===== config.mk =====
export PLATFORM = ihp-sg13g2
export DESIGN_NAME = pipelined_skid_register
export DESIGN_NICKNAME = d
export VERILOG_FILES = /design/src/rtl/pipe_pkg.sv /design/src/rtl/pipelined_slot.sv /design/src/rtl/pipelined_skid_register.sv
export SDC_FILE = /design/constraint.sdc
export NUM_CORES = 1
export LEC_CHECK = 0
export ABC_AREA = 1
export BUFFER_PORTS_ARGS = -buffer_cell sg13g2_buf_2
export CAP_MARGIN = 20
export CORE_MARGIN = 24
export CORE_UTILIZATION = 40
export DETAILED_ROUTE_END_ITERATION = 16
export GPL_TIMING_DRIVEN = 0
export HOLD_SLACK_MARGIN = 0.05
export PLACE_DENSITY = 0.76
export SYNTH_ARGS = -nofsm -noshare
export SYNTH_HDL_FRONTEND = slang
export SYNTH_HIERARCHICAL = 1
export SYNTH_SLANG_ARGS = --single-unit

===== constraint.sdc =====
create_clock -name Clk -period 1.1 [get_ports Clk]
set_clock_uncertainty 0.15 [all_clocks]
set_input_delay 0.11 -clock Clk [delete_from_list [all_inputs] [get_ports Clk]]
set_output_delay 0.11 -clock Clk [all_outputs]
set_load 0.005 [all_outputs]

===== src/rtl/pipe_pkg.sv =====
// Shared definitions for the pipelined skid register: occupancy states and
// default field widths.
package pipe_pkg;

    localparam int DEF_DATA_W = 32;
    localparam int DEF_CTRL_W = 16;

    // The state encodes how many entries are currently held.
    typedef enum logic [1:0] {
        EMPTY = 2'd0,
        ONE   = 2'd1,
        FULL  = 2'd2
    } state_t;

    // Number of held entries for a given state.
    function automatic logic [1:0] occupancy_of(input state_t s);
        case (s)
            ONE:     occupancy_of = 2'd1;
            FULL:    occupancy_of = 2'd2;
            default: occupancy_of = 2'd0;
        endcase
    endfunction

endpackage


===== src/rtl/pipelined_slot.sv =====
// One storage slot: payload plus control bits, loaded on enable and cleared
// asynchronously by reset.
module pipelined_slot #(
    parameter int DATA_W = 32,
    parameter int CTRL_W = 16
) (
    input  logic              Clk,
    input  logic              R_n,
    input  logic              load,
    input  logic [DATA_W-1:0] d_data,
    input  logic [CTRL_W-1:0] d_ctrl,
    output logic [DATA_W-1:0] q_data,
    output logic [CTRL_W-1:0] q_ctrl
);

    logic [DATA_W-1:0] data_q, data_d;
    logic [CTRL_W-1:0] ctrl_q, ctrl_d;

    // Capture new contents only when enabled; otherwise hold.
    always_comb begin
        data_d = data_q;
        ctrl_d = ctrl_q;
        if (load) begin
            data_d = d_data;
            ctrl_d = d_ctrl;
        end
    end

    // Slot register with asynchronous clear.
    always_ff @(posedge Clk or negedge R_n) begin
        if (!R_n) begin
            data_q <= '0;
            ctrl_q <= '0;
        end else begin
            data_q <= data_d;
            ctrl_q <= ctrl_d;
        end
    end

    assign q_data = data_q;
    assign q_ctrl = ctrl_q;

endmodule


===== src/rtl/pipelined_skid_register.sv =====
// Two-entry pipeline register with a skid slot. The main slot drives the
// outputs; the skid slot absorbs one extra entry so that in_ready can be a
// pure function of registered state, breaking the out_ready -> in_ready path.
module pipelined_skid_register
    import pipe_pkg::*;
#(
    parameter int DATA_W = DEF_DATA_W,
    parameter int CTRL_W = DEF_CTRL_W
) (
    input  logic              Clk,
    input  logic              R_n,
    input  logic              in_valid,
    output logic              in_ready,
    input  logic [DATA_W-1:0] in_data,
    input  logic [CTRL_W-1:0] in_ctrl,
    output logic              out_valid,
    input  logic              out_ready,
    output logic [DATA_W-1:0] out_data,
    output logic [CTRL_W-1:0] out_ctrl,
    input  logic              flush,
    output logic [1:0]        occupancy
);

    state_t state_q, state_d;

    logic              accept;
    logic              pop;
    logic              main_load;
    logic              main_from_skid;
    logic              skid_load;
    logic [DATA_W-1:0] main_d_data, main_q_data, skid_q_data;
    logic [CTRL_W-1:0] main_d_ctrl, main_q_ctrl, skid_q_ctrl;

    // Handshake status depends only on the state register.
    assign in_ready  = (state_q != FULL);
    assign out_valid = (state_q != EMPTY);
    assign occupancy = occupancy_of(state_q);
    assign accept    = in_valid & in_ready;
    assign pop       = out_valid & out_ready;

    // Next-state and slot load control; flush overrides every other event.
    always_comb begin
        state_d        = state_q;
        main_load      = 1'b0;
        main_from_skid = 1'b0;
        skid_load      = 1'b0;
        if (flush) begin
            state_d = EMPTY;
        end else begin
            case (state_q)
                EMPTY: begin
                    if (accept) begin
                        state_d   = ONE;
                        main_load = 1'b1;
                    end
                end
                ONE: begin
                    if (accept && pop) begin
                        main_load = 1'b1;
                    end else if (accept) begin
                        state_d   = FULL;
                        skid_load = 1'b1;
                    end else if (pop) begin
                        state_d = EMPTY;
                    end
                end
                FULL: begin
                    if (pop) begin
                        state_d        = ONE;
                        main_load      = 1'b1;
                        main_from_skid = 1'b1;
                    end
                end
                default: state_d = EMPTY;
            endcase
        end
    end

    // State register.
    always_ff @(posedge Clk or negedge R_n) begin
        if (!R_n) begin
            state_q <= EMPTY;
        end else begin
            state_q <= state_d;
        end
    end

    // Main slot is refilled either from upstream or from the skid slot.
    always_comb begin
        main_d_data = in_data;
        main_d_ctrl = in_ctrl;
        if (main_from_skid) begin
            main_d_data = skid_q_data;
            main_d_ctrl = skid_q_ctrl;
        end
    end

    pipelined_slot #(.DATA_W(DATA_W), .CTRL_W(CTRL_W)) u_main (
        .Clk    (Clk),
        .R_n    (R_n),
        .load   (main_load),
        .d_data (main_d_data),
        .d_ctrl (main_d_ctrl),
        .q_data (main_q_data),
        .q_ctrl (main_q_ctrl)
    );

    pipelined_slot #(.DATA_W(DATA_W), .CTRL_W(CTRL_W)) u_skid (
        .Clk    (Clk),
        .R_n    (R_n),
        .load   (skid_load),
        .d_data (in_data),
        .d_ctrl (in_ctrl),
        .q_data (skid_q_data),
        .q_ctrl (skid_q_ctrl)
    );

    // Data keeps its last value during bubbles; control reads as zero.
    assign out_data = main_q_data;
    assign out_ctrl = out_valid ? main_q_ctrl : '0;

endmodule


===== ihp-sg13g2_excerpts/config.mk =====
# Some lines of ihp-sg13g2/config.mk
# The design's config.mk overrides what is set with ?=.
export DONT_USE_CELLS += \
sg13g2_lgcp_1 \
sg13g2_sighold \
sg13g2_slgcp_1 \
sg13g2_dfrbp_2
export CORE_MARGIN ?= 17.5
export PLACE_DENSITY ?= 0.65
export MIN_ROUTING_LAYER    ?= Metal2
export MAX_ROUTING_LAYER    ?= Metal5

===== ihp-sg13g2_excerpts/tech.lef =====
# Some lines of ihp-sg13g2/lef/sg13g2_tech.lef
LAYER Metal1
  TYPE ROUTING ;
  DIRECTION HORIZONTAL ;
  PITCH 0.42 ;
  WIDTH 0.16 ;
END Metal1
LAYER Metal2
  TYPE ROUTING ;
  DIRECTION VERTICAL ;
  PITCH 0.48 ;
  WIDTH 0.20 ;
END Metal2
LAYER Metal3
  TYPE ROUTING ;
  DIRECTION HORIZONTAL ;
  PITCH 0.42 ;
  WIDTH 0.20 ;
END Metal3
LAYER Metal4
  TYPE ROUTING ;
  DIRECTION VERTICAL ;
  PITCH 0.48 ;
  WIDTH 0.20 ;
END Metal4
LAYER Metal5
  TYPE ROUTING ;
  DIRECTION HORIZONTAL ;
  PITCH 0.42 ;
  WIDTH 0.20 ;
END Metal5
# Some lines of ihp-sg13g2/lef/sg13g2_stdcell.lef
SITE CoreSite
  CLASS CORE ;
  SIZE 0.48 BY 3.78 ;
END CoreSite

===== ihp-sg13g2_excerpts/setRC.tcl =====
# Some lines of ihp-sg13g2/setRC.tcl
# kohm/um and pF/um, for estimates until the routed wires are extracted.
set_layer_rc -layer Metal2 -resistance 2.53519E-03 -capacitance 1.69121E-04
set_layer_rc -layer Metal3 -resistance 1.54329E-03 -capacitance 1.82832E-04
set_layer_rc -layer Metal4 -resistance 6.31424E-04 -capacitance 1.66454E-04
set_layer_rc -layer Metal5 -resistance 6.84051E-04 -capacitance 8.57431E-05
set_wire_rc -signal -resistance 2.07259E-03 -capacitance 1.73072E-04
set_wire_rc -clock -resistance 2.48603E-03 -capacitance 1.44812E-04

===== ihp-sg13g2_excerpts/cells.lib =====
/* Parts of the Liberty data used for synthesis and timing (excerpt, values as in the source). It
   holds, for a selection of cell families, the type with the most instances after synthesis of the
   first run. It also covers part of the worst setup path after layout of the first run. Some of
   that path's arcs have their delay table, with only the index points near the path's slews and
   loads. Of an arc's conditions, only those that set its delay on the path are kept. Further tables
   are examples, with their first few index points only. Everything else is left out. */
/* ihp-sg13g2/lib/sg13g2_stdcell_typ_1p20V_25C.lib */
library (sg13g2_stdcell_typ_1p20V_25C) {
  delay_model : table_lookup;
  capacitive_load_unit (1,pf);
  leakage_power_unit : "1pW";
  time_unit : "1ns";
  voltage_unit : "1V";
  nom_temperature : 25;
  nom_voltage : 1.2;
  operating_conditions (sg13g2_stdcell_typ_1p20V_25C) {
    process : 1;
    temperature : 25;
    voltage : 1.2;
  }
  lu_table_template (TIMING_DELAY_7x7ds1) {
    variable_1 : input_net_transition;
    variable_2 : total_output_net_capacitance;
  }
  power_lut_template (passive_POWER_7x1ds1) {
    variable_1 : input_transition_time;
  }
  cell (sg13g2_buf_16) {
    area : 45.36;
    cell_leakage_power : 1385.39;
    pin (X) {
      direction : "output";
      function : "A";
      timing () {
        related_pin : "A";
        timing_sense : positive_unate;
        timing_type : combinational;
        cell_fall (TIMING_DELAY_7x7ds1) {
          index_1 ("0.0186, 0.0966, 0.174");
          index_2 ("0.001, 0.3744");
          values ( \
            "0.0631229, 0.12956", \
            "0.100157, 0.167888", \
            "0.124746, 0.194519" \
          );
        }
      }
    }
    pin (A) {
      direction : "input";
      capacitance : 0.0170499;
    }
  }
  cell (sg13g2_dfrbpq_1) {
    area : 48.9888;
    cell_leakage_power : 510.516;
    pin (Q) {
      direction : "output";
      function : "IQ";
    }
    pin (CLK) {
      direction : "input";
      capacitance : 0.00276968;
      internal_power () {
        rise_power (passive_POWER_7x1ds1) {
          index_1 ("0.0186, 0.0966");
          values ( \
            "0.0110468, 0.0106605" \
          );
        }
      }
    }
    pin (D) {
      direction : "input";
      capacitance : 0.00141962;
    }
    pin (RESET_B) {
      direction : "input";
      capacitance : 0.00508666;
    }
    ff (IQ,IQN) {
      clear : "RESET_B'";
      clocked_on : "CLK";
      next_state : "D";
    }
  }
  cell (sg13g2_dfrbpq_2) {
    area : 50.8032;
    pin (Q) {
      direction : "output";
      function : "IQ";
      timing () {
        related_pin : "CLK";
        timing_sense : non_unate;
        timing_type : rising_edge;
        cell_fall (TIMING_DELAY_7x7ds1) {
          index_1 ("0.0186, 0.0966, 0.174");
          index_2 ("0.001, 0.0468, 0.078");
          values ( \
            "0.166796, 0.229169, 0.264228", \
            "0.204373, 0.266674, 0.301771", \
            "0.229688, 0.291984, 0.327085" \
          );
        }
      }
    }
    pin (CLK) {
      direction : "input";
      capacitance : 0.00277906;
    }
    pin (D) {
      direction : "input";
      capacitance : 0.00142328;
    }
    pin (RESET_B) {
      direction : "input";
      capacitance : 0.00513072;
    }
    ff (IQ,IQN) {
      clear : "RESET_B'";
      clocked_on : "CLK";
      next_state : "D";
    }
  }
  cell (sg13g2_inv_4) {
    area : 10.8864;
    pin (Y) {
      direction : "output";
      function : "!(A)";
      timing () {
        related_pin : "A";
        timing_sense : negative_unate;
        timing_type : combinational;
        cell_rise (TIMING_DELAY_7x7ds1) {
          index_1 ("0.0186, 0.0966");
          index_2 ("0.001, 0.0936");
          values ( \
            "0.01671, 0.0844096", \
            "0.031066, 0.126824" \
          );
        }
      }
    }
    pin (A) {
      direction : "input";
      capacitance : 0.0112211;
    }
  }
  cell (sg13g2_mux2_1) {
    area : 18.144;
    cell_leakage_power : 246.339;
    pin (X) {
      direction : "output";
      function : "(!S*A0)+(S*A1)";
      timing () {
        related_pin : "S";
        timing_sense : negative_unate;
        timing_type : combinational;
        when : "(A0 * !A1)";
        cell_rise (TIMING_DELAY_7x7ds1) {
          index_1 ("0.0186, 0.0966, 0.174");
          index_2 ("0.001, 0.0234");
          values ( \
            "0.115562, 0.184804", \
            "0.148863, 0.218209", \
            "0.169573, 0.238893" \
          );
        }
      }
    }
    pin (A0) {
      direction : "input";
      capacitance : 0.00278055;
    }
    pin (A1) {
      direction : "input";
      capacitance : 0.00288461;
    }
    pin (S) {
      direction : "input";
      capacitance : 0.00505031;
    }
  }
  cell (sg13g2_nand2_1) {
    area : 7.2576;
    cell_leakage_power : 81.2456;
    pin (Y) {
      direction : "output";
      function : "!(A*B)";
      timing () {
        related_pin : "B";
        timing_sense : negative_unate;
        timing_type : combinational;
        cell_fall (TIMING_DELAY_7x7ds1) {
          index_1 ("0.0186, 0.0966");
          index_2 ("0.001, 0.0234");
          values ( \
            "0.0350609, 0.128175", \
            "0.0596944, 0.16506" \
          );
        }
      }
    }
    pin (A) {
      direction : "input";
      capacitance : 0.00288593;
    }
    pin (B) {
      direction : "input";
      capacitance : 0.00297812;
    }
  }
  cell (sg13g2_nand3_1) {
    area : 9.072;
    pin (Y) {
      direction : "output";
      function : "!(A*B*C)";
      timing () {
        related_pin : "A";
        timing_sense : negative_unate;
        timing_type : combinational;
        cell_fall (TIMING_DELAY_7x7ds1) {
          index_1 ("0.0186, 0.0966");
          index_2 ("0.001, 0.0234, 0.039");
          values ( \
            "0.0439296, 0.180243, 0.273306", \
            "0.0694206, 0.217081, 0.310674" \
          );
        }
      }
    }
    pin (A) {
      direction : "input";
      capacitance : 0.00287977;
    }
    pin (B) {
      direction : "input";
      capacitance : 0.00300949;
    }
    pin (C) {
      direction : "input";
      capacitance : 0.00297917;
    }
  }
  cell (sg13g2_nor2b_1) {
    area : 9.072;
    cell_leakage_power : 130.258;
    pin (Y) {
      direction : "output";
      function : "!(A+!B_N)";
    }
    pin (A) {
      direction : "input";
      capacitance : 0.00292348;
    }
    pin (B_N) {
      direction : "input";
      capacitance : 0.00226593;
    }
  }
}

# Cells and area after synthesis of the first run, for the excerpt's cell types
# synth_cells_by_type
cell	n	area_um2
nand2_1	216	1567.6
dfrbpq_1	98	4800.9
mux2_1	48	870.9
nor2b_1	16	145.2
buf_16	11	499.0
nand3_1	3	27.2
inv_4	1	10.9
types not in the excerpt (14)	115	1315.4
all cells	508	9237.1

# Worst setup path after layout of the first run, arc by arc
# With extracted wires. A load is pins plus wire; the timer also models wire resistance, so a delay can differ from the table's value at that load.
# layout_launch
path_kind	register to register
launch_clk_at_ns	0.2991
# layout_path_arcs
cell	pins	edges	input_wire_delay_ns	input_transition_ns	load_pF	arc_delay_ns
dfrbpq_2	CLK to Q	rise to fall	0.0000	0.0307	0.0275	0.2082
inv_4	A to Y	fall to rise	0.0009	0.0547	0.0240	0.0433
nand2_2	B to Y	rise to fall	0.0001	0.0367	0.0144	0.0689
inv_2	A to Y	fall to rise	0.0002	0.0613	0.0146	0.0506
nand3_1	A to Y	rise to fall	0.0002	0.0429	0.0147	0.1370
buf_4	A to X	fall to fall	0.0004	0.1418	0.0234	0.1303
buf_16	A to X	fall to fall	0.0002	0.0358	0.0235	0.0753
buf_16	A to X	fall to fall	0.0004	0.0209	0.0708	0.0762
buf_16	A to X	fall to fall	0.0016	0.0284	0.0402	0.0746
buf_16	A to X	fall to fall	0.0004	0.0235	0.0616	0.0760
mux2_1	S to X	fall to rise	0.0011	0.0268	0.0054	0.1328
nand2_1	B to Y	rise to fall	0.0001	0.0403	0.0058	0.0627
nand2_1	A to Y	fall to rise	0.0001	0.0524	0.0070	0.0514
# layout_capture
arrival_time_ns	1.4919
required_ns	1.1285
path_slack_ns	-0.3634

==> flow_summary.yaml, run 1 <==
flow_run:
  maxCapViolCount: 0
sta:
  tightest_slew_ns: 0.267
  worst_slack_ns: -0.363
  drv_slew: 0
  rsz0062_at_grt: "true"
  timing.fmax_mhz: 683
  hold_viol: 0
  whs_ns: 0.00827
  fin_crit_sh_pct: 133
  fanout_violations: 1
  finalSetupViolations: 117
  slew_headroom_pct: 89.4
  min_period_ns: 1.46
critical_path:
  end_kind: "flip-flop"
  cp_common_cell: "buf_16"
  cp_slowest_cell: "dfrbpq_2"
  crit_chain: "inv_4, nand2_2, inv_2, nand3_1, buf_4, buf_16, buf_16, buf_16, buf_16, mux2_1, nand2_1, nand2_1"
  path_class: "flip-flop to flip-flop"
  max_stage_delay_ns: 0.21
  crit_buf_inv: 7
  critPathArrivalTime_ns: 1.49
  path_max_fanout: 8
  crit_family: "buffers and inverters"
  critPathLaunchType: "flip-flop"
  required_ns: 1.13
drt:
  antenna_left: 0
  wl_per_cell_um: 30.0
  first_pass_iters: 4
  drtIter0Drc: 309
  vias: 4336
  drc: 0
  finalWirelength_um: 23500
  viasPerCell: 5.54
clocking:
  clk_path_buf_depth: 2
  cts_tree: "done"
  clk_latency_ns: 0.30
  clock-sinks: 98
  numCtsBuffers: 17
  cts.clk_slew.worst_paths_ns: 0.03
  h-tree-depth: 4
  cts-root-buf: "buf_8"
global_route:
  grt_pass1_vias: 4570
  antenna_found_initial: 0
  grt_pass1_wl_um: 34100
  grt_usage_pct: 7.68
  grt_max_degree: 17
  overflow: 0
pwr:
  peakVddDrop_v: 0.00699
  p_seq_share_pct: 53.4
  p_per_area_nw_per_um2: 858
  p_int_mw: 10.0
  swShare_pct: 21.1
  combPwrFrac_pct: 20.0
  power.leakage_nw: 659
  power.switching_mw: 2.67
  power_frac_clock_pct: 26.6
worst_hold_path:
  hold_path_class: "input pin to flip-flop"
logic_synthesis:
  post-synth-top-area-fraction_pct: 52.0
  synthXorXnorAreaFrac_pct: 0
  synth_comb_area_leader: "simple AND/OR/NAND/NOR gates"
  syn_inst: 508
  avgSynthCellArea_um2: 18.2
  synth.distinct_cells: 21
  synth-seq-area-share_pct: 52.0
  ys_warn_count: 5
  synth_compound_area_share_pct: 0.216
  synthTopCellsByArea: "dfrbpq_1, nand2_1, nand2_2, mux2_1, buf_16"
  synth_seq_cells: 98
  yosysTopAreaCell: "dfrbpq_1"
  syn_nets: 561
  synth-simple-area-share_pct: 29.1
  syn-cell-area_um2: 9240
  muxShareOfSynthArea_pct: 9.43
floorplan:
  fp.dieW_um: 200
  die_y_um: 200
  core_um2: 22400
  tapCellCount: 0
  std_cell_rows: 39
  num_io_pins: 105
  initial_core_util_pct: 41.3
  dieArea_um2: 40000
run_status:
  status: "finished with violations"
  violations: "max-fanout violations, negative setup slack"
finish:
  num-nets-final: 823
  antenna_cells: 0
  syn_to_final_growth_pct: 60.3
  drive_gt1_share_pct: 55.4
place:
  dp_hpwl_um: 15400
  pre_cts_slack_ns: -0.810
  gp_congestion: 0.517
  numPortBuffers: 104
[placed cells by master (no fill, tap or decap)]
master | synthesis | final
a21oi_2 | 0 | 1
a22oi_1 | 1 | 1
buf_1 | 1 | 32
buf_16 | 11 | 69
buf_2 | 4 | 113
buf_4 | 7 | 3
buf_8 | 6 | 21
dfrbpq_1 | 98 | 96
dfrbpq_2 | 0 | 2
dlygate4sd2_1 | 0 | 1
dlygate4sd3_1 | 0 | 50
inv_1 | 4 | 17
inv_2 | 1 | 1
inv_4 | 1 | 1
inv_8 | 2 | 3
mux2_1 | 48 | 48
nand2_1 | 216 | 92
nand2_2 | 81 | 205
nand2b_1 | 2 | 2
nand3_1 | 3 | 3
nand4_1 | 1 | 1
nor2_1 | 3 | 1
nor2_2 | 1 | 3
nor2b_1 | 16 | 5
nor2b_2 | 0 | 11
[per-layer routing]
layer	global-route usage, %	vias up	routed length (um)
Metal1	-	2202	-
Metal2	20.6	2005	13300
Metal3	10.8	129	8910
Metal4	0.468	0	1260
Metal5	0	-	0
[final timing paths]
| path | slack (ns) | endpoint | startpoint | cells after the start |
|---|---|---|---|---|
| setup / recovery | -0.36 | u_main/q_data[10] | state_q[0] | 12 |
| hold / removal | 0.008 | state_q[1] | in_valid | 4 |
| setup reg to reg | -0.36 | u_main/q_data[10] | state_q[0] | 12 |
| hold reg to reg | 0.13 | u_main/q_ctrl[3] | u_main/q_ctrl[3] | 2 |
| max in group asynchronous | 0.08 | u_main/q_data[21] | R_n | 5 |
| min in group asynchronous | 0.16 | u_main/q_data[19] | R_n | 3 |
[flip-flops by register name (all words and copies together) (netlist names)]
register,cells
u_main/q_data,32
u_skid/q_data,32
u_main/q_ctrl,16
u_skid/q_ctrl,16
state_q,2
[power by group through the flow]
stage / Combinational, mW / Sequential (mW) / Clock (mW)
global route: 2.75 / 6.86 / 3.57
global placement: 1.62 / 6.71 / 0
CTS: 2.33 / 6.73 / 3.41
floorplan: 1.02 / 6.67 / 0
detailed placement: 1.73 / 6.75 / 0
finish: 2.55 / 6.78 / 3.37
[kinds of logic after synthesis]
| logic type | Yosys count |
|---|---|
| simple gates | 323 |
| mux | 48 |
| flops | 98 |
| buf+inv | 37 |
| compound gates | 2 |
[metrics by stage]
| stage | instances | util (%) | total power [mW] | area (um2) | TNS [ns] |
|---|---|---|---|---|---|
| after floorplan | 508 | - | 7.68 | 9270 | -0.468 |
| after global placement | 612 | 45.7 | 8.33 | 10200 | -68.37 |
| after detailed placement | 657 | 47.1 | 8.48 | 10500 | -56.27 |
| after CTS | 770 | 63.6 | 12.5 | 14200 | -24.22 |
| after global routing | 782 | 66.2 | 13.2 | 14800 | -40.36 |
| final | 782 | 66.2 | 12.7 | 14800 | -32.47 |
[what timing repair did]
| item | in CTS | in global routing |
|---|---|---|
| hold buffers | 49 | 2 |
| pin swaps | 35 | 27 |
| setup buffers | 39 | 24 |
| setup endpoints to repair | 114 | 118 |
| resized for setup | 231 | 86 |
| cloned | 0 | 0 |
| endpoints found under the hold margin | 98 | 3 |
[tightest hold or removal path, stage by stage]
cell and delay, ns:
buf_2 0.09, nand3_1 0.08, nor2_2 0.06, nand2b_1 0.08
[layout make-up]
| class | count | area, um2 |
|---|---|---|
| Clock buffer | 17 | 749 |
| Clock inverter | 14 | 76.2 |
| Multi-Input combinational cell | 373 | 4080 |
| Sequential cell | 98 | 4800 |
| Buffer | 27 | 991 |
| Fill cell | 987 | 7560 |
| Inverter | 8 | 88.9 |
| Timing Repair Buffer | 245 | 4020 |
[synth_stat cells (all sizes together)]
library cell	instances
nand2b	2
mux2	48
nor2	4
nand3	3
nor2b	16
dfrbpq	98
a22oi	1
inv	8
a21oi	1
buf	29
nand2	297
nand4	1
Power figures use the tool's default switching activity.
==> inputs of run 2 (changes only) <==
CORE_UTILIZATION = 51   (was 40)
MAX_ROUTING_LAYER = Metal4   (was unset)
PLACE_DENSITY = 0.91   (was 0.76)
TNS_END_PERCENT = 10   (was unset)
==> flow_summary.yaml, run 2 (synthesis results as in run 1) <==
drt:
  drc: 0
  wl_per_cell_um: 28.2
  wl_metal3_um: 8480
  drtIter0Drc: 197
  vias: 4286
  metal4_wirelength_um: 600
  first_pass_iters: 4
  finalWirelength_um: 21600
  wirelength_metal2_um: 12500
  antenna_left: 0
  viasPerCell: 5.60
pwr:
  p_seq_share_pct: 60.8
  swShare_pct: 21.3
  power.switching_mw: 2.36
  power_frac_clock_pct: 18.9
  peakVddDrop_v: 0.0295
  p_int_mw: 8.72
  p_per_area_nw_per_um2: 830
  combPwrFrac_pct: 20.4
  power.leakage_nw: 407
sta:
  worst_slack_ns: -0.293
  tightest_slew_ns: 0.241
  whs_ns: -0.112
  drv_slew: 0
  setup_tns_ns: -24.41
  fanout_violations: 1
  rsz0062_at_grt: "true"
  min_period_ns: 1.39
  hold_viol: 1
  slew_headroom_pct: 90.4
  finalSetupViolations: 117
  fin_crit_sh_pct: 127
  timing.fmax_mhz: 718
clocking:
  cts-hold-fix-buffers: 52
  cts_tree: "done"
  clk_path_buf_depth: 2
  numCtsBuffers: 17
  cts.clk_slew.worst_paths_ns: 0.04
  h-tree-depth: 4
  clk_latency_ns: 0.34
  cts-root-buf: "buf_4"
  clock-sinks: 98
place:
  dp_hpwl_um: 15200
  dpl_cell_area_um2: 10500
  numPortBuffers: 104
  gp_congestion: 0.668
  pre_cts_slack_ns: -0.838
critical_path:
  critPathLaunchType: "flip-flop"
  path_max_fanout: 8
  end_kind: "flip-flop"
  crit_buf_inv: 7
  required_ns: 1.17
  max_stage_delay_ns: 0.20
  cp_common_cell: "buf_16"
  crit_family: "buffers and inverters"
  cp_slowest_cell: "dfrbpq_2"
  critPathArrivalTime_ns: 1.46
  path_class: "flip-flop to flip-flop"
  r2r_slack_ns: -0.29
  crit_chain: "buf_1, nor2_2, nand3_1, nor2_2, buf_8, inv_8, buf_16, buf_16, buf_16, buf_16, nand2_2, nand2_2"
finish:
  fill_cells: 637
  final_cell_mix: "nand2_1, nand2_2, buf_2"
  num-nets-final: 807
  drive_gt1_share_pct: 45.6
  syn_to_final_growth_pct: 44.5
  antenna_cells: 0
  final_cell_area_um2: 13300
  layout_commonest_cell: "nand2_1"
floorplan:
  dieArea_um2: 33300
  std_cell_rows: 34
  die_y_um: 183
  tapCellCount: 0
  fp.dieW_um: 183
  core_um2: 17300
  num_io_pins: 105
  initial_core_util_pct: 53.5
run_status:
  status: "finished with violations"
  violations: "negative hold slack, max-fanout violations, negative setup slack"
global_route:
  overflow: 0
  grt_pass1_vias: 4435
  grt_max_degree: 17
  grt_usage_pct: 12.0
  grt_pass1_wl_um: 32800
  antenna_found_initial: 0
worst_hold_path:
  hold_path_class: "input pin to flip-flop"
flow_run:
  maxCapViolCount: 0
## run 2: changes by cell type in the layout (fill, tap and decap cells not counted), moves of 2 or more
cell,change
dlygate4sd3_1,+2
buf_4,+8
nor2b_2,-8
nand2_2,-60
buf_8,+11
nor2b_1,+8
buf_16,-35
nand2_1,+60
## run 2: final cells by class
type                       count  area, um2  area share [%]
buffer                        29        896            6.71
inverter                       8       76.2           0.571
timing repair buffer         227       3270            24.5
clock inverter                14       76.2           0.571
multi-input combinational    373       3840            28.7
sequential                    98       4800            36.0
clock buffer                  17        392            2.94
## run 2: what timing repair did
action | in CTS | in global routing
setup buffers | 16 | 14
pin swaps | 17 | 9
endpoints found under the hold margin | 99 | 3
gates resized for setup | 130 | 55
endpoints found under the setup margin | 126 | 116
## run 2: path summary, 6_finish.rpt
path                                        from                end  cells past startpoint
worst max-delay path                  state_q[1]  u_skid/q_ctrl[11]                     12
worst min register to register  u_main/q_ctrl[1]   u_main/q_ctrl[1]                      2
worst max register to register        state_q[1]  u_skid/q_ctrl[11]                     12
worst min-delay path                       flush         state_q[1]                      4
min in group asynchronous                    R_n   u_skid/q_data[3]                      3
max in group asynchronous                    R_n   u_main/q_ctrl[5]                      5
## run 2: routing by layer
metal	up-vias	track usage [%]	part of all wire (%)
Metal1	2179	-	-
Metal3	120	12.4	39
Metal4	0	0.0936	2.8
Metal5	-	-	0
Metal2	1987	23.3	58
## run 2: metrics by stage
| stage | power [mW] | cells | hold WS [ns] | utilization (%) |
|---|---|---|---|---|
| 3_5_place_dp | 8.48 | 655 | 0.126 | 60.9 |
| 3_3_place_gp | 8.29 | 612 | 0.123 | 59.1 |
| 6_report | 11.1 | 766 | -0.112 | 77.3 |
| 4_1_cts | 10.9 | 753 | -0.130 | 74.9 |
| 2_1_floorplan | 7.68 | 508 | 0.0570 | - |
| 5_1_grt | 11.5 | 766 | -0.104 | 77.3 |
## run 2: power by group through the flow
stage | Sequential, mW | Clock [mW] | Combinational [mW]
after floorplan | 6.67 | 0 | 1.01
after global placement | 6.70 | 0 | 1.59
after detailed placement | 6.76 | 0 | 1.73
after CTS | 6.71 | 2.10 | 2.10
after global routing | 6.80 | 2.25 | 2.46
final | 6.73 | 2.09 | 2.25
## run 2: worst register-to-register path, stage delays in order, from the launching register on
cell and delay, ns:
dfrbpq_2 0.20, buf_1 0.08, nor2_2 0.09, nand3_1 0.11
nor2_2 0.11, buf_8 0.12, inv_8 0.03, buf_16 0.07
buf_16 0.08, buf_16 0.08, buf_16 0.08, nand2_2 0.04
nand2_2 0.04
